===== config.mk =====
export PLATFORM = asap7
export DESIGN_NAME = gray_count_receiver
export DESIGN_NICKNAME = d
export VERILOG_FILES = /design/src/rtl/gray_count_receiver.sv
export SDC_FILE = /design/constraint.sdc
export NUM_CORES = 1
export LEC_CHECK = 0
export CAP_MARGIN = 40
export CORE_ASPECT_RATIO = 1.2
export CORE_UTILIZATION = 62
export CORNER = WC
export DETAILED_ROUTE_END_ITERATION = 7
export DONT_BUFFER_PORTS = 1
export GPL_ROUTABILITY_DRIVEN = 0
export PLACE_DENSITY = 0.8
export SLEW_MARGIN = 20
export SYNTH_ARGS = -nofsm -noshare
export SYNTH_HDL_FRONTEND = slang
export SYNTH_SLANG_ARGS = --single-unit

===== constraint.sdc =====
# times in ps, capacitances in fF
create_clock -name Clk_In -period 520 [get_ports Clk_In]
set_input_delay 52 -clock Clk_In [delete_from_list [all_inputs] [get_ports Clk_In]]
set_output_delay 52 -clock Clk_In [all_outputs]
set_load 2 [all_outputs]

===== src/rtl/gray_count_receiver.sv =====
// Receiver for a Gray-coded up-counter arriving from a foreign clock domain:
// synchronises, converts to binary, validates +1 steps and counts them.
module gray_count_receiver #(
  parameter int unsigned WIDTH       = 4,
  parameter int unsigned SYNC_STAGES = 2,
  parameter int unsigned ACC_WIDTH   = 8
) (
  input  logic                 Clk_In,
  input  logic                 Reset_In,
  input  logic [WIDTH-1:0]     Gray_Count_In,
  input  logic                 Clear_Err_In,
  output logic [WIDTH-1:0]     Binary_Out,
  output logic                 Step_Pulse_Out,
  output logic                 Wrap_Pulse_Out,
  output logic [ACC_WIDTH-1:0] Step_Count_Out,
  output logic                 Locked_Out,
  output logic                 Error_Out
);

  localparam int unsigned FILL_W    = (SYNC_STAGES > 2) ? $clog2(SYNC_STAGES) : 1;
  localparam int unsigned FILL_LAST = SYNC_STAGES - 1;

  typedef enum logic [1:0] {
    SEED  = 2'd0,
    TRACK = 2'd1,
    FAULT = 2'd2
  } state_t;

  state_t             state_q;
  logic [FILL_W-1:0]  fill_q;
  logic [WIDTH-1:0]   prev_q;
  logic [WIDTH-1:0]   sync_q [SYNC_STAGES];

  logic [WIDTH-1:0]   sync_c;
  logic [WIDTH-1:0]   sync_bin_c;
  logic [WIDTH-1:0]   prev_bin_c;
  logic               changed_c;
  logic               legal_c;
  logic               at_max_c;

  function automatic logic [WIDTH-1:0] g2b(input logic [WIDTH-1:0] g);
    logic [WIDTH-1:0] b;
    b = '0;
    b[WIDTH-1] = g[WIDTH-1];
    for (int i = int'(WIDTH) - 2; i >= 0; i--) begin
      b[i] = b[i+1] ^ g[i];
    end
    return b;
  endfunction

  // Raw Gray bus is resynchronised as-is; only one bit moves per legal step.
  always_ff @(posedge Clk_In or posedge Reset_In) begin
    if (Reset_In) begin
      for (int s = 0; s < int'(SYNC_STAGES); s++) begin
        sync_q[s] <= '0;
      end
    end else begin
      sync_q[0] <= Gray_Count_In;
      for (int s = 1; s < int'(SYNC_STAGES); s++) begin
        sync_q[s] <= sync_q[s-1];
      end
    end
  end

  // Step legality is judged in the binary domain against the last accepted code.
  always_comb begin
    sync_c     = sync_q[SYNC_STAGES-1];
    sync_bin_c = g2b(sync_c);
    prev_bin_c = g2b(prev_q);
    changed_c  = |(sync_c ^ prev_q);
    legal_c    = (sync_bin_c == (prev_bin_c + WIDTH'(1)));
    at_max_c   = &prev_bin_c;
  end

  always_ff @(posedge Clk_In or posedge Reset_In) begin
    if (Reset_In) begin
      state_q        <= SEED;
      fill_q         <= '0;
      prev_q         <= '0;
      Binary_Out     <= '0;
      Step_Pulse_Out <= 1'b0;
      Wrap_Pulse_Out <= 1'b0;
      Step_Count_Out <= '0;
      Locked_Out     <= 1'b0;
      Error_Out      <= 1'b0;
    end else begin
      Step_Pulse_Out <= 1'b0;
      Wrap_Pulse_Out <= 1'b0;
      case (state_q)
        SEED: begin
          fill_q <= fill_q + FILL_W'(1);
          if (fill_q == FILL_W'(FILL_LAST)) begin
            prev_q     <= sync_c;
            Binary_Out <= sync_bin_c;
            Locked_Out <= 1'b1;
            state_q    <= TRACK;
          end
        end
        TRACK: begin
          if (changed_c) begin
            if (legal_c) begin
              prev_q         <= sync_c;
              Binary_Out     <= sync_bin_c;
              Step_Pulse_Out <= 1'b1;
              Wrap_Pulse_Out <= at_max_c;
              Step_Count_Out <= Step_Count_Out + ACC_WIDTH'(1);
            end else begin
              Error_Out  <= 1'b1;
              Locked_Out <= 1'b0;
              state_q    <= FAULT;
            end
          end
        end
        FAULT: begin
          // Follow the input blindly so a clear re-baselines on the current code.
          prev_q     <= sync_c;
          Binary_Out <= sync_bin_c;
          if (Clear_Err_In) begin
            Error_Out  <= 1'b0;
            Locked_Out <= 1'b1;
            state_q    <= TRACK;
          end
        end
        default: begin
          state_q <= SEED;
        end
      endcase
    end
  end

endmodule

## Word level (Yosys, flattened, before mapping)

Cells that the tools add are included.

| word-level totals | value |
|---|---|
| register bits | 31 |
| input bits | 7 |
| logic and storage cells | 67 |

| operators by class | value |
|---|---|
| $add $sub $neg | 3 |
| equal/unequal tests | 8 |
| multiplexer cells | 28 |
| bitwise operators | 7 |
| reductions and logical operators | 10 |

Operators by type and width:

| cell | count |
|---|---|
| 4-bit two-way mux | 6 |
| 4-bit case mux with 3 select lines | 2 |
| 4-bit AND reduction | 4 |
| 1-bit two-way mux | 13 |
| 2-bit != test, second input constant | 5 |
| 8-bit by 1-bit adder with 8-bit output, second input constant | 1 |
| 2-bit two-way mux | 4 |
| 2-bit case mux with 3 select lines | 1 |
| 1-bit XOR | 6 |
| 5-bit AND reduction | 1 |
| 4-bit by 1-bit adder with 4-bit output, second input constant | 1 |
| 4-bit equality test | 1 |
| 4-bit OR reduction | 1 |
| 4-bit XOR | 1 |
| 1-bit case mux with 3 select lines | 1 |
| 3-bit AND reduction | 1 |
| 3-bit nonzero test | 1 |
| 2-bit by 1-bit equality test with 1-bit output, second input constant | 1 |
| 2-bit equality test, second input constant | 1 |
| 2-bit logical NOT | 1 |
| 1-bit case mux with 2 select lines | 1 |
| 2-bit nonzero test | 1 |
| 1-bit adder, second input constant | 1 |

## Depth between registers and ports, before layout

Gate-level depths: netlist (run 1).

| depth | value |
|---|---|
| word-level depth | 8 |
| gate-level depth with buffers | 9 |
| depth with buffers taken out | 6 |

## Least setup slack after synthesis (run 1)

OpenSTA, ideal clock, no wires.

| timing path | value |
|---|---|
| path type | register -> register |
| start point | register prev_q[2] |
| end point | register Binary_Out[0] |
| library setup time | 34.5 ps |
| arrival | 424.8 ps |
| slack | 60.7 ps |
| cell stages (with the launch flop) | 9 |
| period minus slack after synthesis | 459.3 ps |
| cell sequence | DFFASRHQNx1 XNOR2x1 OA21x2 OA31x2 OA22x2 BUFx6f BUFx12f AOI22x1 OA21x2 |

| between the ends | value |
|---|---|
| cells in the longest elaborated chain, start to end | 7 |
| elaborated cells between the ends (all ways) | 10 |

Ends and longest elaborated chain:

| what | line | text |
|---|---|---|
| from (decl) | 31 | `logic [WIDTH-1:0] prev_q;` |
| from (signal assigned) | 93 | `prev_q <= sync_c;` |
| from (signal assigned) | 102 | `prev_q <= sync_c;` |
| from (signal assigned) | 116 | `prev_q <= sync_c;` |
| 1-bit XOR (3 in series) | 46 | `b[i] = b[i+1] ^ g[i];` |
| 4-bit by 1-bit adder with 4-bit output | 71 | `legal_c = (sync_bin_c == (prev_bin_c + WIDTH'(1)));` |
| 4-bit equality test | 71 |  |
| 2-bit != test (no source line) | n/a |  |
| 4-bit AND reduction (no source line) (*) | n/a |  |
| to (signal assigned) | 94 | `Binary_Out <= sync_bin_c;` |
| to (signal assigned) | 103 | `Binary_Out <= sync_bin_c;` |
| to (signal assigned) | 117 | `Binary_Out <= sync_bin_c;` |
| to (decl) | 12 | `output logic [WIDTH-1:0] Binary_Out,` |

Mark *: on every way between the ends. The rest lies on a longest branch, timed or not.
A chain may end at the register's enable or synchronous reset.

## Worst setup path in the final report (run 1)

| timing path | value |
|---|---|
| start point | register prev_q[3] |
| end point | register Binary_Out[2] |

Same word-level chain as after synthesis.

==> results.md, run 1 <==
- Status: finished, final reports clean
- Pwr dens: about 8600 nW/um^2
- Clock Path Buffers: 2
- Placed insts: approximately 220
- Clk pwr share: 0.128
- Crit path max fanout: 7
- Post-route insts no fill: 246
- Pins Over Slew Limit: 0
- Logic gate share of total power: 0.510
- Post-route ant nets: 0
- Vias in the first global route: around 1400
- DRT iter0 DRCs: 34
- Post-Syn Area per Cell: roughly 0.16 um^2
- Root buf cell: BUFx2
- Placed wire-length estimate: ~290 um
- Synthesized instance count: 153
- Critical path type: flip-flop to flip-flop
- Fin. Hold Viols: 0
- Detailed-route via count: ~1500
- Routed WL: 385 um
- DR vias/cell: 6.102
- DRC viols: 0
- Die area: 67.35 um^2
- Die height: 8.792 um
- Max incr delay on CP: 147 ps
- Worst setup EP type: flip-flop
- Hold Crit Class: primary input to async pin
- Cells resized by post-CTS repair: 0
- # port buffers: 0
- Core area: about 36 um^2
- Initial Util: 0.6550
- Pin count of the biggest net entering global routing: 31
- Int Pwr: around 140 uW
- Critical path's slowest cell: DFFASRHQNx1
- Yosys warnings: 1
- Least-Margin Pin Slew: 189.7 ps
- Sw frac: 0.4144
- Yosys reg bits: 30
- RSZ-0062 raised after global routing: no
- H-tree levels: 2
- Routed WL per cell: approximately 1.6 um
- Clock-pin slew on the worst setup and hold paths: 51 ps
- Maximum clock rate: 1983 MHz
- Nets@finish: 204
- Cell row count: 24
- Final setup violation count: 0
- Fraction of layout cells with a size suffix above 1: 0.3232
- TNS Setup: 0 ps
- Skew final: 7.739 ps
- 1st-pass router iterations: 4
- Die Width: between 7 and 8 um
- Reg power frac: 0.361
- Peak supply drop: 0.004244 V
- CP top delay family: flip-flops
- Critical Path AT: 553 ps
- Fin crit period: 504.4 ps
- Net load switching power: 97.17 uW
- P_leak: 232.2 nW
- TritonCTS clock tree: built
- Global-route wire length before repair: 646 um
- Crit path launch type: flip-flop
- Synth-to-Final Area Change: 14.80%
- Io pins: 23
- TritonCTS Buffers: 5
- Crit-path cells: XOR2x2, OR5x1, AO21x1, AND3x1, BUFx2, AO221x1, OA21x2
- Total GRT Usage: 0.07571
- Unique masters post-synth: 31
- Global route overflow: 0
- Cell area after synthesis: 23.84 um^2
- CP required: about 570 ps
- Seq/Total Area, Yosys: 0.4771
- Final period util: 0.9699
- CTS sink count: 30
- Antenna cells: 0
- Worst-skew pair later-pin latency: 76 ps
- Max-Slew Margin vs Limit: 0.4073
- MaxCap Viol Count: 0
- CP Buf/Inv Count: 1
## synth_stat cells (all sizes together)
cell type	n	area share
DFFASRHQN	30	0.48
OR4	2	0.0086
BUF	9	0.042
OA22	1	0.0061
INV	32	0.061
OR3	3	0.011
OR5	2	0.0098
NAND3	1	0.0067
TIEHI	1	0.0018
OAI21	2	0.0098
OA211	4	0.020
AND5	3	0.015
AND3	9	0.033
XOR2	6	0.040
NOR2	2	0.0073
XNOR2	15	0.10
AO221	7	0.043
AO21	3	0.011
NAND2	4	0.015
AND2	3	0.013
OA21	9	0.039
OA31	1	0.0092
AOI22	1	0.0061
AOI21	1	0.0049
AND4	2	0.0086
## cell usage in the layout, fill, tap and decap left out, types with 3 or more instances in the layout
cell type    instances
INVx1               30
XNOR2x2             13
OA211x2              4
XOR2x2               6
AND5x1               3
TIEHIx1             30
AO221x1              7
OA21x2               9
AO21x1               3
BUFx2               22
DFFASRHQNx1         30
OR3x1                3
INVx4                3
AND3x1               9
NAND2x1              4
## path summary, 6_finish.rpt
check                      slack, ps    startpoint  cells past startpoint             to
min                               11      Reset_In                      2      sync_c[3]
min in group Clk_In               18  Clear_Err_In                      3     state_q[1]
max reg2reg                       16     prev_q[3]                      7  Binary_Out[2]
max                               16     prev_q[3]                      7  Binary_Out[2]
max in group asynchronous        455      Reset_In                      2  Binary_Out[2]
min reg2reg                       67     sync_q[4]                      1      sync_c[0]
## logic make-up after synthesis
logic type                after synthesis  share of synthesized area
and+or+nand+nor                        31                     0.1278
DFF                                    30                     0.4771
AOI/OAI and AO/OA                      29                     0.1480
buffers and inverters                  41                     0.1028
xor gates and xnor gates               21                     0.1425
other                                   1                   0.001835
## timing repair
action | in CTS | in global routing
hold endpoints to repair | 36 | 0
setup buffers | 0 | 0
hold buffers | 14 | 0
## worst register-to-register path: cells and delay by family, from the launching register on
| family | cells | stage delay (ps) |
|---|---|---|
| simple gates | 2 | 84 |
| xor+xnor | 1 | 75 |
| flops | 1 | 147 |
| buf+inv | 1 | 44 |
| compound gates | 3 | 127 |
## cell type report
cell class                      instances  area [um^2]
Clock buffer                            5       0.3645
Clock inverter                          3       0.2479
Fill cell                             170        9.025
Inverter                               32        1.458
Multi-Input combinational cell         81        9.973
Sequential cell                        30        11.37
Tap cell                               48        1.400
Tie cell                               30        1.312
Timing Repair Buffer                   17        1.239
## power groups by stage
stage	registers, mW	clock network [mW]	logic, mW
final	0.0847	0.0301	0.120
after global routing	0.0861	0.0320	0.125
after CTS	0.0847	0.0300	0.120
after detailed placement	0.0862	0	0.118
after global placement	0.0860	0	0.115
after floorplan	0.0780	0	0.125
## flip-flops by register name, indices dropped and copies added (netlist names)
signal and count:
fill_q 1, Binary_Out 3, Error_Out 1, sync_q 4
Locked_Out 1, Step_Count_Out 8, Step_Pulse_Out 1, state_q 2
prev_q 4, sync_c 4, Wrap_Pulse_Out 1
## layer usage
metal | GRT usage | part of all wire | routed length (um) | vias up
M5 | 0.02475 | 0.034 | 13 | 0
M6 | 0 | 0 | 0 | 0
M7 | 0 | 0 | 0 | -
M3 | 0.1700 | 0.56 | 216 | 111
M1 | - | - | - | 556
M2 | 0.1350 | 0.28 | 109 | 815
M4 | 0.03587 | 0.12 | 45 | 19
## metrics by stage
stage	utilization	hold slack [ps]	total power [mW]	instance area (um^2)	setup slack, ps
2_1_floorplan	-	33.14	0.2032	25.11	60.68
3_3_place_gp	0.7071	33.19	0.2010	25.73	32.59
3_5_place_dp	0.7071	33.20	0.2040	25.73	26.67
4_1_cts	0.7520	14.59	0.2343	27.37	16.68
5_1_grt	0.7520	12.43	0.2430	27.37	4.997
6_report	0.7520	11.01	0.2345	27.37	15.64
Power figures use the tool's default switching activity.
==> inputs of run 2 (changes only) <==
- CELL_PAD_IN_SITES_DETAIL_PLACEMENT: unset -> 0
- CELL_PAD_IN_SITES_GLOBAL_PLACEMENT: unset -> 1
- CORE_UTILIZATION: 62 -> 51
- PLACE_DENSITY: 0.8 -> unset
- PLACE_DENSITY_LB_ADDON: unset -> 0.1
==> run 2 against run 1 <==
Effect of this change:
- cell count increased by 2.4%
- highest routed layer unchanged
- via count shrank 5.0%
- count of clock-buffer cells in the layout is 2 higher
- register-to-register slack improved by 4 ps
==> results.md, run 2 (same netlist as run 1, synthesis figures left out) <==
- Io pins: 23
- P_leak: between 200 and 250 nW
- Reg2reg end: Binary_Out[0]
- Fraction of layout cells with a size suffix above 1: 0.3232
- Global-route wire length before repair: 608 um
- DRC viols: 0
- MaxCap Viol Count: 0
- Logic gate share of total power: 0.510
- Total GRT Usage: 0.06239
- Most frequent cells in the layout: DFFASRHQNx1, TIEHIx1, INVx1
- Nets@finish: 204
- TritonCTS clock tree: built
- Root buf cell: BUFx2
- Clock Path Buffers: 2
- 1st-pass router iterations: 5
- DR vias/cell: 5.659
- Worst-skew pair later-pin latency: 73 ps
- Maximum clock rate: between 1500 and 2000 MHz
- Largest register FFs: 8
- Hold Crit Class: primary input to async pin
- Min Hold Slack: 16.31 ps
- Global route overflow: 0
- Vias in the first global route: 1361
- Routed WL per cell: 1.456 um
- Clk pwr share: 0.123
- Max-Slew Margin vs Limit: 0.3952
- Post-route ant nets: 0
- Pwr dens: around 8400 nW/um^2
- FF-to-FF path depth: 6
- RSZ-0062 raised after global routing: no
- Fin crit period: 500.9 ps
- Critical R2R Launch: prev_q[3]
- Worst setup EP type: flip-flop
- Int Pwr: 138.4 uW
- Fin. Hold Viols: 0
- Pins Over Slew Limit: 0
- Largest Register: Step_Count_Out
- Routed WL: ~370 um
- Die area: 78.20 um^2
- Crit path capture: Binary_Out[0]
- Placed wire-length estimate: 276.9 um
- Die Width: 8.241 um
- CTS sink count: 30
- Final period util: 0.9632
- Detailed-route via count: around 1400
- Worst R2R Setup Slack: 19 ps
- Placed insts: 230
- Critical Path AT: approximately 550 ps
- Reg power frac: 0.366
- Post-route insts no fill: 252
- Least-Margin Pin Slew: approximately 190 ps
- Sw frac: 0.4030
- TritonCTS Buffers: 5
- Status: finished, final reports clean
- DRT iter0 DRCs: 58
- Final setup violation count: 0
- Synth-to-Final Area Change: 15.41%
- TNS Setup: 0 ps
- Pin count of the biggest net entering global routing: 31
- Clock-pin slew on the worst setup and hold paths: 44 ps
- Initial Util: 0.5266
- CP required: ~570 ps
- Crit path launch type: flip-flop
- Critical path type: flip-flop to flip-flop
- Peak supply drop: 0.001989 V
- Cell row count: 27
- H-tree levels: 2
- Post-route setup slack: 19.14 ps
- Die height: 9.489 um
- Skew final: a little under 7 ps
- Core area: 45.27 um^2
- Antenna cells: 0
- Net load switching power: 93.61 uW
- Critical path origin: prev_q[3]
- # port buffers: 0
- Dpl ws: 29.01 ps
- Crit path max fanout: 18
-- run 2: cell count changes in the layout (fill, tap and decap cells not counted) --
cell   before  now
INVx4       3    1
BUFx2      22   24
-- run 2: worst max-delay path, cell delays in order (launching register included) --
cell         delay, ps
DFFASRHQNx1        143
XNOR2x1             60
XNOR2x2             61
AND2x2              30
OA22x2              70
AOI22x1             58
OA21x2              49
-- run 2: timing repair --
item / CTS / global route
endpoints found under the hold margin: 36 / 0
hold buffers: 14 / 0
endpoints found under the setup margin: 0 / 0
setup buffers: 0 / 0
gates resized for setup: 0 / 0
-- run 2: per-stage QoR --
stage          power [mW]  utilization  cell area (um^2)
2_1_floorplan      0.2032            -             25.11
3_3_place_gp       0.2023       0.5723             25.91
3_5_place_dp       0.2037       0.5723             25.91
4_1_cts            0.2331       0.6077             27.51
5_1_grt            0.2418       0.6077             27.51
6_report           0.2323       0.6077             27.51
-- run 2: how the worst min path moves through the flow --
| stage | to | slack, ps | from | depth (start not counted) |
|---|---|---|---|---|
| floorplan | sync_q[4] | 33 | Gray_Count_In[0] | 0 |
| global placement | sync_q[5] | 33 | Gray_Count_In[1] | 0 |
| detailed placement | sync_q[5] | 33 | Gray_Count_In[1] | 0 |
| CTS | state_q[1] | 17 | Clear_Err_In | 3 |
| global route | state_q[1] | 16 | Clear_Err_In | 3 |
| finish | Step_Pulse_Out | 16 | Reset_In | 2 |
-- run 2: routing by layer --
layer | GRT usage | wire, um | up-vias
M5 | 0.02298 | 14 | 0
M1 | - | - | 557
M4 | 0.03243 | 34 | 18
M2 | 0.1215 | 128 | 779
M7 | 0 | 0 | -
M3 | 0.1284 | 189 | 72
M6 | 0 | 0 | 0
-- run 2: power groups by stage --
stage | combinational (mW) | sequential, mW | clock [mW]
after floorplan | 0.125 | 0.0780 | 0
after global placement | 0.116 | 0.0861 | 0
after detailed placement | 0.117 | 0.0864 | 0
after CTS | 0.119 | 0.0850 | 0.0290
after global routing | 0.125 | 0.0865 | 0.0307
final | 0.119 | 0.0851 | 0.0286
-- run 2: layout make-up --
type | instances | area, um^2
timing repair buffer | 17 | 1.239
clock inverter | 1 | 0.07290
multi-input combinational | 81 | 9.973
fill | 235 | 17.76
tie | 30 | 1.312
inverter | 32 | 1.458
sequential | 30 | 11.37
tap | 54 | 1.575
clock buffer | 7 | 0.5103
